$ cat config.mk
export PLATFORM = ihp-sg13g2
export DESIGN_NAME = ddr3_req_arbiter_flat
export DESIGN_NICKNAME = d
export VERILOG_FILES = /design/src/rtl/ddr3_arb_pkg.sv /design/src/rtl/ddr3_req_arbiter_if.sv /design/src/rtl/ddr3_rr_pick.sv /design/src/rtl/ddr3_req_arbiter.sv /design/src/flat_wrapper.sv
export SDC_FILE = /design/constraint.sdc
export NUM_CORES = 1
export LEC_CHECK = 0
export BUFFER_PORTS_ARGS = -buffer_cell sg13g2_buf_2
export CAP_MARGIN = 20
export CORE_MARGIN = 35
export CORE_UTILIZATION = 45
export DETAILED_ROUTE_END_ITERATION = 10
export PLACE_DENSITY = 0.82
export SLEW_MARGIN = 10
export SYNTH_ARGS = -nofsm -noshare
export SYNTH_HDL_FRONTEND = slang
export SYNTH_SLANG_ARGS = --single-unit
$ cat constraint.sdc
create_clock -name clock -period 1.3 [get_ports clock]
set_input_delay 0.26 -clock clock [delete_from_list [all_inputs] [get_ports clock]]
set_output_delay 0.26 -clock clock [all_outputs]
set_load 0.05 [all_outputs]
$ cat src/rtl/ddr3_arb_pkg.sv
// Shared definitions for the ddr3 request arbiter: FSM state encoding,
// port/tag width derivation and the {port, tid} tag packing helper.
package ddr3_arb_pkg;

    typedef enum logic [1:0] {
        ST_IDLE = 2'd0,
        ST_BUSY = 2'd1,
        ST_DONE = 2'd2
    } arb_state_e;

    function automatic int calc_psb(input int ports);
        return $clog2(ports) - 1;
    endfunction

    function automatic int calc_mem_id_width(input int ports, input int id_w);
        return id_w + calc_psb(ports) + 1;
    endfunction

    // Tag seen by ddr3_fsm: port index in the upper bits, port-local tid below.
    function automatic logic [63:0] pack_tid(input logic [31:0] port,
                                             input logic [31:0] tid,
                                             input int          id_w);
        logic [63:0] tid_m;
        tid_m = {32'd0, tid} & ((64'd1 << id_w) - 64'd1);
        return ({32'd0, port} << id_w) | tid_m;
    endfunction

endpackage

$ cat src/rtl/ddr3_req_arbiter_if.sv
// Bundle of the per-port request channels and the ddr3_fsm request interface.
// slave: the arbiter's view; master: requesting controllers plus ddr3_fsm.
interface ddr3_req_arbiter_if
    import ddr3_arb_pkg::*;
#(
    parameter int PORTS        = 4,
    parameter int DDR_ROW_BITS = 15,
    parameter int DDR_COL_BITS = 10,
    parameter int AXI_ID_WIDTH = 4
);
    localparam int ADR_W        = DDR_ROW_BITS + DDR_COL_BITS;
    localparam int MEM_ID_WIDTH = calc_mem_id_width(PORTS, AXI_ID_WIDTH);

    logic [PORTS-1:0]              req_valid_i;
    logic [PORTS-1:0]              req_write_i;
    logic [PORTS*AXI_ID_WIDTH-1:0] req_tid_i;
    logic [PORTS*ADR_W-1:0]        req_adr_i;
    logic [PORTS-1:0]              req_ack_o;
    logic [PORTS-1:0]              req_err_o;
    logic                          mem_wrreq_o;
    logic                          mem_wrack_i;
    logic                          mem_wrerr_i;
    logic [MEM_ID_WIDTH-1:0]       mem_wrtid_o;
    logic [ADR_W-1:0]              mem_wradr_o;
    logic                          mem_rdreq_o;
    logic                          mem_rdack_i;
    logic                          mem_rderr_i;
    logic [MEM_ID_WIDTH-1:0]       mem_rdtid_o;
    logic [ADR_W-1:0]              mem_rdadr_o;

    modport slave (
        input  req_valid_i, req_write_i, req_tid_i, req_adr_i,
        input  mem_wrack_i, mem_wrerr_i, mem_rdack_i, mem_rderr_i,
        output req_ack_o, req_err_o,
        output mem_wrreq_o, mem_wrtid_o, mem_wradr_o,
        output mem_rdreq_o, mem_rdtid_o, mem_rdadr_o
    );

    modport master (
        output req_valid_i, req_write_i, req_tid_i, req_adr_i,
        output mem_wrack_i, mem_wrerr_i, mem_rdack_i, mem_rderr_i,
        input  req_ack_o, req_err_o,
        input  mem_wrreq_o, mem_wrtid_o, mem_wradr_o,
        input  mem_rdreq_o, mem_rdtid_o, mem_rdadr_o
    );

endinterface

$ cat src/rtl/ddr3_rr_pick.sv
// Rotating-priority encoder: searches ptr+1 .. ptr+PORTS (mod PORTS) and
// returns the first set mask bit as one-hot and as an index.
module ddr3_rr_pick
    import ddr3_arb_pkg::*;
#(
    parameter int PORTS = 4,
    localparam int IW   = calc_psb(PORTS) + 1
) (
    input  logic [PORTS-1:0] mask,
    input  logic [IW-1:0]    ptr,
    output logic             any,
    output logic [PORTS-1:0] onehot,
    output logic [IW-1:0]    idx
);

    // Priority search, nearest port after the pointer wins.
    always_comb begin
        any    = 1'b0;
        onehot = {PORTS{1'b0}};
        idx    = {IW{1'b0}};
        for (int k = 1; k <= PORTS; k++) begin
            for (int p = 0; p < PORTS; p++) begin
                if (!any && mask[p] && (p == (int'(ptr) + k) % PORTS)) begin
                    any       = 1'b1;
                    onehot[p] = 1'b1;
                    idx       = IW'(p);
                end else begin
                end
            end
        end
    end

endmodule

$ cat src/rtl/ddr3_req_arbiter.sv
// Arbitrates PORTS request channels onto the single ddr3_fsm request interface,
// one transaction in flight. Optional build macro: ARB_AGE_LIMIT_EN (write aging).
module ddr3_req_arbiter
    import ddr3_arb_pkg::*;
#(
    parameter int PORTS        = 4,
    parameter int DDR_ROW_BITS = 15,
    parameter int DDR_COL_BITS = 10,
    parameter int AXI_ID_WIDTH = 4,
    parameter int RD_PRIORITY  = 0,
    parameter int AGE_LIMIT    = 8
) (
    input  logic              clock,
    input  logic              reset,
    ddr3_req_arbiter_if.slave bus
);
    localparam int PSB          = calc_psb(PORTS);
    localparam int ADR_W        = DDR_ROW_BITS + DDR_COL_BITS;
    localparam int MEM_ID_WIDTH = calc_mem_id_width(PORTS, AXI_ID_WIDTH);
    localparam int PTR_RST      = PORTS - 1;

    arb_state_e              state_r, state_nxt_s;
    logic [PSB:0]            ptr_r, ptr_nxt_s;
    logic [PORTS-1:0]        win_oh_r, win_oh_nxt_s;
    logic                    wrreq_r, wrreq_nxt_s;
    logic                    rdreq_r, rdreq_nxt_s;
    logic [MEM_ID_WIDTH-1:0] tid_r, tid_nxt_s;
    logic [ADR_W-1:0]        adr_r, adr_nxt_s;
    logic [PORTS-1:0]        ack_r, ack_nxt_s;
    logic [PORTS-1:0]        err_r, err_nxt_s;

    logic [PORTS-1:0]        rd_mask_s, wr_mask_s, pick_mask_s;
    logic [PORTS-1:0]        oh_a_s, oh_w_s, sel_oh_s;
    logic [PSB:0]            idx_a_s, idx_w_s, sel_idx_s;
    logic                    any_a_s, any_w_s, use_w_s, force_wr_s;
    logic                    grant_s, wr_sel_s, done_s, err_hit_s;
    logic [AXI_ID_WIDTH-1:0] tid_sel_s;
    logic [ADR_W-1:0]        adr_sel_s;

    assign rd_mask_s   = bus.req_valid_i & ~bus.req_write_i;
    assign wr_mask_s   = bus.req_valid_i & bus.req_write_i;
    assign pick_mask_s = (RD_PRIORITY != 0) ? rd_mask_s : bus.req_valid_i;

    ddr3_rr_pick #(.PORTS(PORTS)) u_pick_all (
        .mask(pick_mask_s), .ptr(ptr_r), .any(any_a_s), .onehot(oh_a_s), .idx(idx_a_s)
    );

    ddr3_rr_pick #(.PORTS(PORTS)) u_pick_wr (
        .mask(wr_mask_s), .ptr(ptr_r), .any(any_w_s), .onehot(oh_w_s), .idx(idx_w_s)
    );

`ifdef ARB_AGE_LIMIT_EN
    localparam int AGE_W = $clog2(AGE_LIMIT + 1);
    logic [AGE_W-1:0] age_r;

    // Counts read grants made while a write is waiting; a write grant or no waiting write clears it.
    always_ff @(posedge clock) begin
        if (reset) begin
            age_r <= {AGE_W{1'b0}};
        end else if ((RD_PRIORITY == 0) || !any_w_s) begin
            age_r <= {AGE_W{1'b0}};
        end else if (grant_s && wr_sel_s) begin
            age_r <= {AGE_W{1'b0}};
        end else if (grant_s && (age_r < AGE_W'(AGE_LIMIT))) begin
            age_r <= age_r + AGE_W'(1);
        end else begin
            age_r <= age_r;
        end
    end

    assign force_wr_s = (RD_PRIORITY != 0) && any_w_s && (age_r >= AGE_W'(AGE_LIMIT));
`else
    assign force_wr_s = 1'b0;
`endif

    // In read-priority mode the write picker is used only when no read is pending.
    assign use_w_s   = force_wr_s || ((RD_PRIORITY != 0) && !any_a_s && any_w_s);
    assign sel_idx_s = use_w_s ? idx_w_s : idx_a_s;
    assign sel_oh_s  = use_w_s ? oh_w_s : oh_a_s;
    assign wr_sel_s  = |(sel_oh_s & bus.req_write_i);
    assign grant_s   = (state_r == ST_IDLE) && (any_a_s || any_w_s);
    assign done_s    = wrreq_r ? (bus.mem_wrack_i | bus.mem_wrerr_i)
                               : (bus.mem_rdack_i | bus.mem_rderr_i);
    assign err_hit_s = wrreq_r ? bus.mem_wrerr_i : bus.mem_rderr_i;

    // Mux out the winning port's tid and address.
    always_comb begin
        tid_sel_s = {AXI_ID_WIDTH{1'b0}};
        adr_sel_s = {ADR_W{1'b0}};
        for (int p = 0; p < PORTS; p++) begin
            if (sel_oh_s[p]) begin
                tid_sel_s = bus.req_tid_i[p*AXI_ID_WIDTH +: AXI_ID_WIDTH];
                adr_sel_s = bus.req_adr_i[p*ADR_W +: ADR_W];
            end else begin
            end
        end
    end

    // Next-state and next-output logic; completion pulses default low every cycle.
    always_comb begin
        state_nxt_s  = state_r;
        ptr_nxt_s    = ptr_r;
        win_oh_nxt_s = win_oh_r;
        wrreq_nxt_s  = wrreq_r;
        rdreq_nxt_s  = rdreq_r;
        tid_nxt_s    = tid_r;
        adr_nxt_s    = adr_r;
        ack_nxt_s    = {PORTS{1'b0}};
        err_nxt_s    = {PORTS{1'b0}};
        case (state_r)
            ST_IDLE: begin
                if (grant_s) begin
                    state_nxt_s  = ST_BUSY;
                    ptr_nxt_s    = sel_idx_s;
                    win_oh_nxt_s = sel_oh_s;
                    wrreq_nxt_s  = wr_sel_s;
                    rdreq_nxt_s  = !wr_sel_s;
                    tid_nxt_s    = MEM_ID_WIDTH'(pack_tid(32'(sel_idx_s), 32'(tid_sel_s), AXI_ID_WIDTH));
                    adr_nxt_s    = adr_sel_s;
                end else begin
                    state_nxt_s = ST_IDLE;
                end
            end
            ST_BUSY: begin
                if (done_s) begin
                    state_nxt_s = ST_DONE;
                    wrreq_nxt_s = 1'b0;
                    rdreq_nxt_s = 1'b0;
                    if (err_hit_s) begin
                        err_nxt_s = win_oh_r;
                    end else begin
                        ack_nxt_s = win_oh_r;
                    end
                end else begin
                    state_nxt_s = ST_BUSY;
                end
            end
            ST_DONE: begin
                state_nxt_s = ST_IDLE;
            end
            default: begin
                state_nxt_s = ST_IDLE;
                wrreq_nxt_s = 1'b0;
                rdreq_nxt_s = 1'b0;
            end
        endcase
    end

    // State and registered outputs.
    always_ff @(posedge clock) begin
        if (reset) begin
            state_r  <= ST_IDLE;
            ptr_r    <= PTR_RST[PSB:0];
            win_oh_r <= {PORTS{1'b0}};
            wrreq_r  <= 1'b0;
            rdreq_r  <= 1'b0;
            tid_r    <= {MEM_ID_WIDTH{1'b0}};
            adr_r    <= {ADR_W{1'b0}};
            ack_r    <= {PORTS{1'b0}};
            err_r    <= {PORTS{1'b0}};
        end else begin
            state_r  <= state_nxt_s;
            ptr_r    <= ptr_nxt_s;
            win_oh_r <= win_oh_nxt_s;
            wrreq_r  <= wrreq_nxt_s;
            rdreq_r  <= rdreq_nxt_s;
            tid_r    <= tid_nxt_s;
            adr_r    <= adr_nxt_s;
            ack_r    <= ack_nxt_s;
            err_r    <= err_nxt_s;
        end
    end

    assign bus.req_ack_o   = ack_r;
    assign bus.req_err_o   = err_r;
    assign bus.mem_wrreq_o = wrreq_r;
    assign bus.mem_rdreq_o = rdreq_r;
    assign bus.mem_wrtid_o = tid_r;
    assign bus.mem_rdtid_o = tid_r;
    assign bus.mem_wradr_o = adr_r;
    assign bus.mem_rdadr_o = adr_r;

endmodule

$ cat src/flat_wrapper.sv
// flat-port wrapper written by rule: the top's interface ports become plain ports
module ddr3_req_arbiter_flat import ddr3_arb_pkg::*;
#(
    parameter int PORTS        = 4,
    parameter int DDR_ROW_BITS = 15,
    parameter int DDR_COL_BITS = 10,
    parameter int AXI_ID_WIDTH = 4,
    parameter int RD_PRIORITY  = 0,
    parameter int AGE_LIMIT    = 8
)
  (clock, reset, bus_req_valid_i, bus_req_write_i, bus_req_tid_i, bus_req_adr_i, bus_mem_wrack_i, bus_mem_wrerr_i, bus_mem_rdack_i, bus_mem_rderr_i, bus_req_ack_o, bus_req_err_o, bus_mem_wrreq_o, bus_mem_wrtid_o, bus_mem_wradr_o, bus_mem_rdreq_o, bus_mem_rdtid_o, bus_mem_rdadr_o);
  ddr3_req_arbiter_if #(.PORTS(PORTS), .DDR_ROW_BITS(DDR_ROW_BITS), .DDR_COL_BITS(DDR_COL_BITS), .AXI_ID_WIDTH(AXI_ID_WIDTH)) bus_i ();
  input  logic clock;
  input  logic reset;
  input wire logic [$bits(bus_i.req_valid_i)-1:0] bus_req_valid_i;
  input wire logic [$bits(bus_i.req_write_i)-1:0] bus_req_write_i;
  input wire logic [$bits(bus_i.req_tid_i)-1:0] bus_req_tid_i;
  input wire logic [$bits(bus_i.req_adr_i)-1:0] bus_req_adr_i;
  input wire logic [$bits(bus_i.mem_wrack_i)-1:0] bus_mem_wrack_i;
  input wire logic [$bits(bus_i.mem_wrerr_i)-1:0] bus_mem_wrerr_i;
  input wire logic [$bits(bus_i.mem_rdack_i)-1:0] bus_mem_rdack_i;
  input wire logic [$bits(bus_i.mem_rderr_i)-1:0] bus_mem_rderr_i;
  output wire logic [$bits(bus_i.req_ack_o)-1:0] bus_req_ack_o;
  output wire logic [$bits(bus_i.req_err_o)-1:0] bus_req_err_o;
  output wire logic [$bits(bus_i.mem_wrreq_o)-1:0] bus_mem_wrreq_o;
  output wire logic [$bits(bus_i.mem_wrtid_o)-1:0] bus_mem_wrtid_o;
  output wire logic [$bits(bus_i.mem_wradr_o)-1:0] bus_mem_wradr_o;
  output wire logic [$bits(bus_i.mem_rdreq_o)-1:0] bus_mem_rdreq_o;
  output wire logic [$bits(bus_i.mem_rdtid_o)-1:0] bus_mem_rdtid_o;
  output wire logic [$bits(bus_i.mem_rdadr_o)-1:0] bus_mem_rdadr_o;
  assign bus_i.req_valid_i = bus_req_valid_i;
  assign bus_i.req_write_i = bus_req_write_i;
  assign bus_i.req_tid_i = bus_req_tid_i;
  assign bus_i.req_adr_i = bus_req_adr_i;
  assign bus_i.mem_wrack_i = bus_mem_wrack_i;
  assign bus_i.mem_wrerr_i = bus_mem_wrerr_i;
  assign bus_i.mem_rdack_i = bus_mem_rdack_i;
  assign bus_i.mem_rderr_i = bus_mem_rderr_i;
  assign bus_req_ack_o = bus_i.req_ack_o;
  assign bus_req_err_o = bus_i.req_err_o;
  assign bus_mem_wrreq_o = bus_i.mem_wrreq_o;
  assign bus_mem_wrtid_o = bus_i.mem_wrtid_o;
  assign bus_mem_wradr_o = bus_i.mem_wradr_o;
  assign bus_mem_rdreq_o = bus_i.mem_rdreq_o;
  assign bus_mem_rdtid_o = bus_i.mem_rdtid_o;
  assign bus_mem_rdadr_o = bus_i.mem_rdadr_o;
  ddr3_req_arbiter #(.PORTS(PORTS), .DDR_ROW_BITS(DDR_ROW_BITS), .DDR_COL_BITS(DDR_COL_BITS), .AXI_ID_WIDTH(AXI_ID_WIDTH), .RD_PRIORITY(RD_PRIORITY), .AGE_LIMIT(AGE_LIMIT)) u_core (.clock(clock), .reset(reset), .bus(bus_i));
endmodule
==> results of run 1 <==
metrics by stage:
step / worst slack, ns / hold WS (ns) / instances
2_1_floorplan: 0.3020 / 0.2640 / 357
3_3_place_gp: 0.04503 / 0.2730 / 548
3_5_place_dp: -0.03217 / 0.2825 / 548
4_1_cts: 0.02948 / 0.1909 / 564
5_1_grt: 0.004752 / 0.1875 / 565
6_report: 0.09505 / 0.1981 / 565
cell type report:
class / instances / area, sq um / area share
Clock buffer: 9 / 130.6 / 0.01780
Inverter: 4 / 21.77 / 0.002966
Multi-Input combinational cell: 199 / 2043 / 0.2783
Clock inverter: 7 / 38.10 / 0.005190
Sequential cell: 49 / 2402 / 0.3272
Timing Repair Buffer: 248 / 2350 / 0.3201
Tie cell: 49 / 355.6 / 0.04844
per-layer routing:
| metal | global-route usage | wire [um] | vias to the layer above | part of all wire |
|---|---|---|---|---|
| Metal2 | 0.2257 | 11320 | 1495 | 0.58 |
| Metal3 | 0.1088 | 7411 | 124 | 0.38 |
| Metal1 | - | - | 1626 | - |
| Metal5 | 0 | 5 | - | 0.00026 |
| Metal4 | 0 | 776 | 2 | 0.040 |
worst max-delay path, stage by stage (launching register included):
cell,delay (ns)
sg13g2_dfrbpq_2,0.23
sg13g2_inv_1,0.07
sg13g2_a221oi_1,0.23
sg13g2_nor2b_2,0.08
sg13g2_buf_4,0.11
sg13g2_buf_2,0.12
sg13g2_a22oi_1,0.13
sg13g2_a21oi_1,0.10
cells in the final DEF (no fill, tap or decap):
cell and n:
sg13g2_buf_8 8, sg13g2_nand3b_1 2, sg13g2_nor2b_2 2, sg13g2_nor2_2 1, sg13g2_a21oi_1 37, sg13g2_nand3_1 1
sg13g2_tiehi 49, sg13g2_dfrbpq_2 1, sg13g2_or2_1 1, sg13g2_buf_4 14, sg13g2_a221oi_1 32, sg13g2_o21ai_1 37
sg13g2_a22oi_1 31, sg13g2_nor3_1 5, sg13g2_and3_1 1, sg13g2_nand2b_1 3, sg13g2_nand2_1 13, sg13g2_or2_2 1
sg13g2_nor3_2 1, sg13g2_buf_2 211, sg13g2_nor2b_1 5, sg13g2_and2_1 10, sg13g2_inv_1 11, sg13g2_a21o_1 3
sg13g2_dfrbpq_1 48, sg13g2_nor4_2 1, sg13g2_buf_1 24, sg13g2_nor2_1 12
synth_stat cells (all sizes together), types with 2 or more instances:
cell type	instances
dfrbpq	49
a22oi	31
nand2b	3
and2	10
a21o	3
a221oi	32
o21ai	37
nor3	6
a21oi	37
nand3b	2
buf	56
or2	2
inv	4
nand2	13
nor2b	7
nor2	13
power breakdown:
group,internal [mW],switching (mW)
logic,0.514,0.985
registers,2.26,0.0969
clock network,0.272,0.337
registers in the layout (all words and copies together) (netlist names):
name	flops
u_core.bus.mem_rdadr_o	25
u_core.state_r	2
u_core.bus.mem_wrreq_o	1
u_core.ptr_r	2
u_core.win_oh_r	4
u_core.bus.mem_rdtid_o	6
u_core.bus.req_err_o	4
u_core.bus.mem_rdreq_o	1
u_core.bus.req_ack_o	4
cells by family after synthesis:
logic type / share of synthesized area
other: 0.001415
buffers and inverters: 0.1323
AOI/OAI and AO/OA: 0.2945
DFF: 0.4681
and+or+nand+nor: 0.1037
worst max-delay path by stage:
| stage | slack, ns | cells past startpoint | to |
|---|---|---|---|
| final | 0.1 | 7 | u_core.bus.mem_rdadr_o[6] |
| after global routing | 0.005 | 7 | u_core.bus.mem_rdadr_o[6] |
| after CTS | 0.03 | 7 | u_core.bus.mem_rdadr_o[6] |
| after detailed placement | -0.03 | 8 | u_core.bus.mem_rdadr_o[6] |
| after global placement | 0.05 | 8 | u_core.bus.mem_rdadr_o[10] |
| after floorplan | 0.30 | 6 | u_core.bus.mem_rdadr_o[16] |
what timing repair did:
item,4_1_cts,5_1_grt
setup buffers,0,1
endpoints found under the hold margin,0,0
gates resized for setup,0,1
setup endpoints to repair,0,15
==> qor_table.md, run 1 <==
| Metric | Reported | Unit |
| --- | --- | --- |
| Run status | finished clean | - |
| Number of hold violations in the final report | 0 | - |
| Count of final max-slew check failures | 0 | - |
| # hold bufs at CTS | 0 | - |
| Startpoint of the worst setup timing path | u_core.ptr_r[1] | - |
| Row Count | 27 | - |
| Final Wtd Congestion | 0.6123 | - |
| Synthesis-to-finish area growth | 43.12 | % |
| Main synth FF type | sg13g2_dfrbpq_1 | - |
| Part of the Yosys area used for sequential elements | 0.4681 | - |
| Final core utilization | 0.6750 | - |
| Overall Power | 4.465 | mW |
| Largest net degree at the start of global routing | 9 | - |
| Reg2Reg Depth | 7 | - |
| Number of buffers created by CTS | 9 | - |
| Worst slew margin relative to its limit | 0.9157 | - |
| #FFs+latches synth | 49 | - |
| H-tree depth | 3 | - |
| Post-Syn Instances | 309 | - |
| Hold worst-path end | u_core.win_oh_r[0] | - |
| Quantity of I/O buffers inserted on ports | 201 | - |
| Endpoint required time on the critical path | 1.41 | ns |
| Count of cell types in the netlist | 27 | - |
| Endpoint of the worst-slack reg-to-reg timing path | u_core.bus.mem_rdadr_o[6] | - |
| Leakage component of the power | 267.6 | nW |
| Half-perimeter wire length of the detailed placement result | 17070 | um |
| Die footprint | 31250 | sq um |
| Vias after detailed routing | 3247 | - |
| Die X-Extent | 176.8 | um |
| Area share of the largest cell type after synthesis | 0.4681 | - |
| Clock period minus final worst setup slack | 1.205 | ns |
| Initial antenna violation count | 0 | - |
| Number of global-route vias before repair | 3241 | - |
| Post-place instance area | 7163 | sq um |
| Proportion of layout cells with a drive suffix above 1 | 0.4248 | - |
| CP Class | flip-flop to flip-flop | - |
| Insertion delay to the later sink of the worst-skew pair | 0.23 | ns |
| Reg2Reg Setup Slack | 0.1 | ns |
| Total number of clock tree sinks | 49 | - |
| Average detailed-routed wire length per instance | 34.54 | um |
| Post-synthesis cell type with the largest combined area | sg13g2_dfrbpq_1 | - |
| Critical hold path startpoint | reset | - |
| Average instance area after synthesis | 16.60 | sq um |
| Data arrival, critical path | 1.31 | ns |
| Number of primary I/O pins | 202 | - |
| Mean number of vias per cell | 5.747 | - |
| Setup violation total in the final timing report | 0 | - |
| Highest achievable clock rate | 829.9 | MHz |
| Setup crit start kind | flip-flop | - |
| Fin Clk Skew | 0.006422 | ns |
| Crit path capture type | flip-flop | - |
| Worst hold path class | input pin to flip-flop | - |
| Ant diodes | 0 | - |
| Overall fraction of global-route tracks in use | 0.08053 | - |
| Wire length of the first global-routing pass | 26830 | um |
| Remaining antenna violation count after routing | 0 | - |
| Layout Cell Area excl Fill | 7341 | sq um |
| Die outline height | 176.8 | um |
| Setup repair after global routing missed its margin | no | - |
| Launching point of the worst reg2reg path | u_core.ptr_r[1] | - |
| Iter 0 DRT Violations | 297 | - |
| Power Density | 608.3 | nW/um^2 |
| Library cell used as clock root buffer | sg13g2_buf_4 | - |
| Core area | 10880 | sq um |
| Actual transition at the worst max-transition pin | 0.2114 | ns |
| Final-layout setup total negative slack | 0 | ns |
| Well tap count | 0 | - |
| Share of the clock period used by the worst path after layout | 0.9269 | - |
| Remaining global-route overflow | 0 | - |
| Largest driver fanout on the critical path | 8 | - |
| Largest buffer count on any clock path | 2 | - |
| Cells taking the most area after synthesis | sg13g2_dfrbpq_1 47%, sg13g2_a221oi_1 9.1%, sg13g2_a22oi_1 6.6% | - |
| Synth Warn # | 1 | - |
| FILL cells | 563 | - |
| Effective utilization at floorplan | 0.4716 | - |
| Pre-antenna DRT Iters | 5 | - |
| Max-capacitance violation count | 0 | - |
| VDD IR max | 5604 | uV |
| Max-fanout violation count | 0 | - |
| Worst Hold Path Cells | 2 | - |
| Nets | 690 | - |
| CTS tree | built | - |
| Remaining routing DRC violations | 0 | - |
| Netlist Area Pre-Place | 5129 | sq um |
| Clock-pin transition on the worst setup and hold timing paths | 0.05 | ns |
| Final routed wirelength across all metal layers | 19520 | um |
(Power assumes the default switching activity.)
==> inputs of run 2 (changes only) <==
--- a/config.mk
+++ b/config.mk
@@ -9,8 +9,10 @@
 export CAP_MARGIN = 20
 export CORE_MARGIN = 35
 export CORE_UTILIZATION = 45
+export CTS_CLUSTER_SIZE = 4
 export DETAILED_ROUTE_END_ITERATION = 10
 export PLACE_DENSITY = 0.82
+export RECOVER_POWER = 100
 export SLEW_MARGIN = 10
 export SYNTH_ARGS = -nofsm -noshare
 export SYNTH_HDL_FRONTEND = slang
==> qor_table.md, run 2 (same netlist as run 1, synthesis figures left out) <==
| Metric | Reported | Unit | Change |
| --- | --- | --- | --- |
| Library cell used as clock root buffer | sg13g2_buf_4 | - | unchanged |
| Endpoint required time on the critical path | 1.40 | ns | was 1.41 ns |
| Final routed wirelength across all metal layers | 19370 | um | was 19520 um |
| Largest register FFs | 25 | - | unchanged |
| Mean number of vias per cell | 5.687 | - | was 5.747 |
| Worst hold slack | 0.1978 | ns | was 0.1981 ns |
| Slowest stage delay, CP | 0.24 | ns | was 0.23 ns |
| Critical Path Slowest Stage Cell | sg13g2_a221oi_1 | - | was sg13g2_dfrbpq_2 |
| Clock-pin transition on the worst setup and hold timing paths | 0.05 | ns | about the same |
| Launching point of the worst reg2reg path | u_core.ptr_r[0] | - | was u_core.ptr_r[1] |
| Die X-Extent | 176.8 | um | unchanged |
| Worst-case setup slack after placement | -0.03217 | ns | unchanged |
| Total number of clock tree sinks | 49 | - | unchanged |
| Max-capacitance violation count | 0 | - | unchanged |
| Proportion of layout cells with a drive suffix above 1 | 0.2920 | - | was 0.4248 |
| FILL cells | 604 | - | was 563 |
| Half-perimeter wire length of the detailed placement result | 17070 | um | unchanged |
| Well tap count | 0 | - | unchanged |
| Fin Clk Skew | 0.005865 | ns | was 0.006422 ns |
| Internal power of the cells | 2.978 | mW | was 3.046 mW |
| Number of buffers created by CTS | 9 | - | unchanged |
| Net Sw Frac | 0.3213 | - | was 0.3179 |
| CTS tree | built | - | unchanged |
| Sw Pwr | 1.410 | mW | was 1.420 mW |
| Metal4 Routed Length | 777 | um | was 776 um |
| Bufs and invs on worst path | 3 | - | unchanged |
| Remaining antenna violation count after routing | 0 | - | unchanged |
| Synthesis-to-finish area growth | 40.36 | % | was 43.12% |
| Iter 0 DRT Violations | 302 | - | was 297 |
| CP delay by family, top | compound AO/OA/AOI/OAI gates | - | unchanged |
| Leading cell types in the layout, fill and taps excluded | 137 x sg13g2_buf_2, 98 x sg13g2_buf_1, 49 x sg13g2_tiehi | - | was 211 x sg13g2_buf_2, 49 x sg13g2_tiehi, 48 x sg13g2_dfrbpq_1 |
| Ant diodes | 0 | - | unchanged |
| Worst hold path class | input pin to flip-flop | - | unchanged |
| Hold worst-path end | u_core.win_oh_r[1] | - | was u_core.win_oh_r[0] |
| Critical hold path startpoint | reset | - | unchanged |
| Register share of total power | 0.536 | - | was 0.528 |
| Initial antenna violation count | 0 | - | unchanged |
| Nets | 690 | - | unchanged |
| Overall fraction of global-route tracks in use | 0.08053 | - | unchanged |
| Largest buffer count on any clock path | 2 | - | unchanged |
| Most common cell after layout, fill and taps aside | sg13g2_buf_2 | - | unchanged |
| H-tree depth | 3 | - | unchanged |
| Share of the clock period used by the worst path after layout | 0.9267 | - | was 0.9269 |
| Quantity of I/O buffers inserted on ports | 201 | - | unchanged |
| Setup violation total in the final timing report | 0 | - | unchanged |
| Data arrival, critical path | 1.31 | ns | about the same |
| Count of final max-slew check failures | 0 | - | unchanged |
| Setup crit start kind | flip-flop | - | unchanged |
| Largest net degree at the start of global routing | 9 | - | unchanged |
| Number of hold violations in the final report | 0 | - | unchanged |
| Number of global-route vias before repair | 3241 | - | unchanged |
| Vias after detailed routing | 3213 | - | was 3247 |
| Remaining routing DRC violations | 0 | - | unchanged |
| Worst Hold Path Cells | 2 | - | unchanged |
| Wire length of the first global-routing pass | 26830 | um | unchanged |
| DRT Metal2 WL | 11230 | um | was 11320 um |
| Die outline height | 176.8 | um | unchanged |
| Highest achievable clock rate | 830.0 | MHz | was 829.9 MHz |
| Power Density | 609.4 | nW/um^2 | was 608.3 nW/um^2 |
| Cell-by-cell trace of the critical path | inv_1, a221oi_1, nor2b_2, buf_4, buf_1, a22oi_1, a21oi_1 | - | was inv_1, a221oi_1, nor2b_2, buf_4, buf_2, a22oi_1, a21oi_1 |
| Die footprint | 31250 | sq um | unchanged |
| Remaining global-route overflow | 0 | - | unchanged |
| Slack of the critical path | 0.09523 | ns | was 0.09505 ns |
| Worst slew margin relative to its limit | 0.8984 | - | was 0.9157 |
| Endpoint of the worst-slack reg-to-reg timing path | u_core.bus.mem_rdadr_o[5] | - | was u_core.bus.mem_rdadr_o[6] |
| Number of primary I/O pins | 202 | - | unchanged |
| Final-layout setup total negative slack | 0 | ns | unchanged |
| Final core utilization | 0.6620 | - | was 0.6750 |
| Max-fanout violation count | 0 | - | unchanged |
| Largest driver fanout on the critical path | 7 | - | was 8 |
| Reg2Reg Depth | 7 | - | unchanged |
| Actual transition at the worst max-transition pin | 0.2547 | ns | was 0.2114 ns |
| Metal3 wire length | 7363 | um | was 7411 um |
| Clock period minus final worst setup slack | 1.205 | ns | about the same |
| VDD IR max | 5596 | uV | was 5604 uV |
| Combinational group share of total power | 0.325 | - | was 0.336 |
| Pre-antenna DRT Iters | 5 | - | unchanged |
| Effective utilization at floorplan | 0.4716 | - | unchanged |
| Final Wtd Congestion | 0.6123 | - | unchanged |
| Run status | finished clean | - | unchanged |
| Reg2Reg Setup Slack | 0.1 | ns | about the same |
| Fraction of power consumed by the clock network | 0.139 | - | was 0.136 |
| Average detailed-routed wire length per instance | 34.27 | um | was 34.54 um |
| CP Class | flip-flop to flip-flop | - | unchanged |
| Row Count | 27 | - | unchanged |
| Crit path capture type | flip-flop | - | unchanged |
| Leakage component of the power | 266.2 | nW | was 267.6 nW |
| Core area | 10880 | sq um | unchanged |
| Insertion delay to the later sink of the worst-skew pair | 0.23 | ns | about the same |
| Setup repair after global routing missed its margin | no | - | unchanged |
run 2: cell count changes in the layout (fill, tap and decap cells not counted):
| cell | previous run | this run |
|---|---|---|
| sg13g2_buf_1 | 24 | 98 |
| sg13g2_buf_2 | 211 | 137 |
| sg13g2_nor3_1 | 5 | 6 |
| sg13g2_nor3_2 | 1 | 0 |
run 2: worst max-delay path by stage:
stage	start	end	slack [ns]	depth (start not counted)
2_1_floorplan	bus_req_valid_i[3]	u_core.bus.mem_rdadr_o[16]	0.30	6
5_1_grt	u_core.ptr_r[1]	u_core.bus.mem_rdadr_o[6]	0.005	7
3_5_place_dp	bus_req_valid_i[3]	u_core.bus.mem_rdadr_o[6]	-0.03	8
4_1_cts	u_core.ptr_r[1]	u_core.bus.mem_rdadr_o[6]	0.03	7
6_report	u_core.ptr_r[0]	u_core.bus.mem_rdadr_o[5]	0.1	7
3_3_place_gp	bus_req_valid_i[1]	u_core.bus.mem_rdadr_o[10]	0.05	8
run 2: power by group through the flow:
stage / sequential [mW] / clock (mW) / combinational [mW]
floorplan: 2.61 / 0 / 0.775
global placement: 2.37 / 0 / 1.46
detailed placement: 2.38 / 0 / 1.50
CTS: 2.35 / 0.627 / 1.50
global route: 2.37 / 0.682 / 1.52
finish: 2.35 / 0.608 / 1.43
run 2: worst reg2reg max path, delay by kind of cell (launching register included):
family / cells / stage delay [ns]
buffers and inverters: 3 / 0.33
flip-flops: 1 / 0.21
AND/OR/NAND/NOR: 1 / 0.08
AO/OA/AOI/OAI: 3 / 0.46
run 2: through the flow:
step | area [sq um] | std cells | power [mW]
detailed placement | 7163 | 548 | 3.880
floorplan | 5478 | 357 | 3.380
CTS | 7332 | 564 | 4.482
global placement | 7163 | 548 | 3.836
finish | 7200 | 565 | 4.388
global route | 7200 | 565 | 4.571
run 2: final cells by class:
type	instances	area, sq um	share of cell area
clock inverter	7	38.10	0.005292
multi-input combinational	199	2036	0.2828
clock buffer	9	130.6	0.01815
timing repair buffer	248	2215	0.3077
tie	49	355.6	0.04940
sequential	49	2402	0.3337
inverter	4	21.77	0.003024
run 2: timing repair:
item,4_1_cts,5_1_grt
hold buffers,0,0
setup endpoints to repair,0,15
setup buffers,0,1
gates resized for setup,0,1
run 2: layer usage:
layer | GRT usage | part of all wire | vias to the layer above
Metal1 | - | - | 1624
Metal2 | 0.2257 | 0.58 | 1481
Metal3 | 0.1088 | 0.38 | 108
Metal4 | 0 | 0.040 | 0
Metal5 | 0 | 0 | -
==> inputs of run 3 (changes only) <==
==> constraint.sdc (replaced) <==
create_clock -name clock -period 1.3 [get_ports clock]
set_input_delay 0.065 -clock clock [delete_from_list [all_inputs] [get_ports clock]]
set_output_delay 0.065 -clock clock [all_outputs]
set_load 0.05 [all_outputs]
==> qor_table.md, run 3 (same netlist as run 1, synthesis figures left out) <==
| Metric | Reported | Unit | Change |
| --- | --- | --- | --- |
| Crit path capture type | flip-flop | - | unchanged |
| Remaining antenna violation count after routing | 0 | - | unchanged |
| Synthesis-to-finish area growth | 39.30 | % | was 40.36% |
| Setup crit start kind | flip-flop | - | unchanged |
| FILL cells | 604 | - | unchanged |
| Half-perimeter wire length of the detailed placement result | 16900 | um | was 17070 um |
| Number of primary I/O pins | 202 | - | unchanged |
| Iter 0 DRT Violations | 308 | - | was 302 |
| Worst hold slack | 0.02980 | ns | was 0.1978 ns |
| Die footprint | 31250 | sq um | unchanged |
| Average detailed-routed wire length per instance | 34.11 | um | was 34.27 um |
| H-tree depth | 3 | - | unchanged |
| Remaining routing DRC violations | 0 | - | unchanged |
| Largest net degree at the start of global routing | 9 | - | unchanged |
| Clock-pin transition on the worst setup and hold timing paths | 0.05 | ns | about the same |
| Quantity of I/O buffers inserted on ports | 201 | - | unchanged |
| Clock period minus final worst setup slack | 1.256 | ns | was 1.205 ns |
| Number of buffers created by CTS | 9 | - | unchanged |
| Well tap count | 0 | - | unchanged |
| Overall fraction of global-route tracks in use | 0.08065 | - | was 0.08053 |
| Vias after detailed routing | 3261 | - | was 3213 |
| Post-place instance area | 7083 | sq um | was 7163 sq um |
| Most common cell after layout, fill and taps aside | sg13g2_buf_2 | - | unchanged |
| Power Density | 609.8 | nW/um^2 | was 609.4 nW/um^2 |
| Layout Cell Area excl Fill | 7145 | sq um | was 7200 sq um |
| Mean number of vias per cell | 5.731 | - | was 5.687 |
| Worst slew margin relative to its limit | 0.9018 | - | was 0.8984 |
| Initial antenna violation count | 0 | - | unchanged |
| Wire length of the first global-routing pass | 26520 | um | was 26830 um |
| Max-capacitance violation count | 0 | - | unchanged |
| Leading cell types in the layout, fill and taps excluded | 142 x sg13g2_buf_2, 105 x sg13g2_buf_1, 49 x sg13g2_tiehi | - | was 137 x sg13g2_buf_2, 98 x sg13g2_buf_1, 49 x sg13g2_tiehi |
| Pre-antenna DRT Iters | 5 | - | unchanged |
| Proportion of layout cells with a drive suffix above 1 | 0.2865 | - | was 0.2920 |
| Ant diodes | 0 | - | unchanged |
| VDD IR max | 10130 | uV | was 5596 uV |
| Worst hold path class | input pin to flip-flop | - | unchanged |
| Overall Power | 4.357 | mW | was 4.388 mW |
| Run status | finished clean | - | unchanged |
| Die outline height | 176.8 | um | unchanged |
| Remaining global-route overflow | 0 | - | unchanged |
| Total number of clock tree sinks | 49 | - | unchanged |
| Largest register FFs | 25 | - | unchanged |
| Die X-Extent | 176.8 | um | unchanged |
| Endpoint of the worst-slack reg-to-reg timing path | u_core.bus.mem_rdadr_o[10] | - | was u_core.bus.mem_rdadr_o[5] |
| Core area | 10880 | sq um | unchanged |
| Hold worst-path end | u_core.bus.mem_rdadr_o[11] | - | was u_core.win_oh_r[1] |
| Endpoint required time on the critical path | 1.41 | ns | was 1.40 ns |
| Leakage component of the power | 268.0 | nW | was 266.2 nW |
| Nets | 694 | - | was 690 |
| Reg2Reg Depth | 6 | - | was 7 |
| CP Class | flip-flop to flip-flop | - | unchanged |
| Reg2Reg Setup Slack | 0.04 | ns | was 0.1 ns |
| Data arrival, critical path | 1.37 | ns | was 1.31 ns |
| Setup violation total in the final timing report | 0 | - | unchanged |
| Effective utilization at floorplan | 0.4716 | - | unchanged |
| Highest achievable clock rate | 796.2 | MHz | was 830.0 MHz |
| CTS tree | built | - | unchanged |
| Share of the clock period used by the worst path after layout | 0.9661 | - | was 0.9267 |
| Largest driver fanout on the critical path | 8 | - | was 7 |
| Critical hold path startpoint | bus_req_adr_i[86] | - | was reset |
| Final-layout setup total negative slack | 0 | ns | unchanged |
| Final routed wirelength across all metal layers | 19410 | um | was 19370 um |
| Largest buffer count on any clock path | 2 | - | unchanged |
| Actual transition at the worst max-transition pin | 0.2462 | ns | was 0.2547 ns |
| Fin Clk Skew | 0.009106 | ns | was 0.005865 ns |
| Launching point of the worst reg2reg path | u_core.ptr_r[1] | - | was u_core.ptr_r[0] |
| Row Count | 27 | - | unchanged |
| Insertion delay to the later sink of the worst-skew pair | 0.24 | ns | was 0.23 ns |
| Worst Hold Path Cells | 3 | - | was 2 |
| Library cell used as clock root buffer | sg13g2_buf_4 | - | unchanged |
| Final Wtd Congestion | 0.6115 | - | was 0.6123 |
| Count of final max-slew check failures | 0 | - | unchanged |
| Max-fanout violation count | 0 | - | unchanged |
| Number of global-route vias before repair | 3193 | - | was 3241 |
| Number of hold violations in the final report | 0 | - | unchanged |
==> run 3: layout make-up <==
| type | instances | area (sq um) | share of cell area |
|---|---|---|---|
| clock buffer | 9 | 130.6 | 0.01828 |
| clock inverter | 7 | 38.10 | 0.005333 |
| inverter | 4 | 23.59 | 0.003301 |
| multi-input combinational | 199 | 2043 | 0.2859 |
| sequential | 49 | 2402 | 0.3362 |
| tie | 49 | 355.6 | 0.04977 |
| timing repair buffer | 252 | 2152 | 0.3012 |
==> run 3: worst max-delay path by stage <==
stage	from	end	depth (start not counted)
final	u_core.ptr_r[1]	u_core.bus.mem_rdadr_o[10]	6
after global routing	u_core.ptr_r[1]	u_core.bus.mem_rdadr_o[10]	6
after CTS	u_core.ptr_r[1]	u_core.bus.mem_rdadr_o[8]	7
after detailed placement	u_core.ptr_r[0]	u_core.bus.mem_rdadr_o[8]	7
after global placement	u_core.ptr_r[0]	u_core.bus.mem_rdadr_o[6]	7
after floorplan	u_core.ptr_r[1]	u_core.bus.mem_rdadr_o[16]	6
==> run 3: worst max-delay path, cell delays in order (launching register included) <==
cell and delay, ns:
sg13g2_dfrbpq_2 0.23, sg13g2_a21o_1 0.12, sg13g2_a221oi_1 0.24, sg13g2_buf_2 0.19, sg13g2_buf_2 0.15, sg13g2_a221oi_1 0.10
sg13g2_a21oi_1 0.10
==> run 3: timing repair <==
| action | in CTS | in global routing |
|---|---|---|
| hold buffers | 1 | 0 |
| gates resized for setup | 0 | 3 |
| setup endpoints to repair | 0 | 22 |
| setup buffers | 0 | 3 |
| hold endpoints to repair | 4 | 0 |
==> run 3: power breakdown <==
part,internal [mW],total [mW],switching [mW]
clock network,0.272,0.617,0.346
logic,0.415,1.39,0.972
registers,2.26,2.35,0.0932
total,2.95,4.36,1.41
==> run 3: per-layer routing <==
| metal | up-vias | wire [um] | track usage |
|---|---|---|---|
| Metal1 | 1633 | - | - |
| Metal5 | - | 0 | 0 |
| Metal3 | 132 | 7438 | 0.1098 |
| Metal4 | 0 | 811 | 0.0005608 |
| Metal2 | 1496 | 11160 | 0.2244 |
==> run 3: through the flow <==
step	std cells	util	setup WS (ns)
global placement	549	0.6513	0.1179
finish	569	0.6570	0.04403
floorplan	357	-	0.3424
global route	569	0.6570	-0.03430
CTS	566	0.6683	0.02498
detailed placement	549	0.6513	0.04115
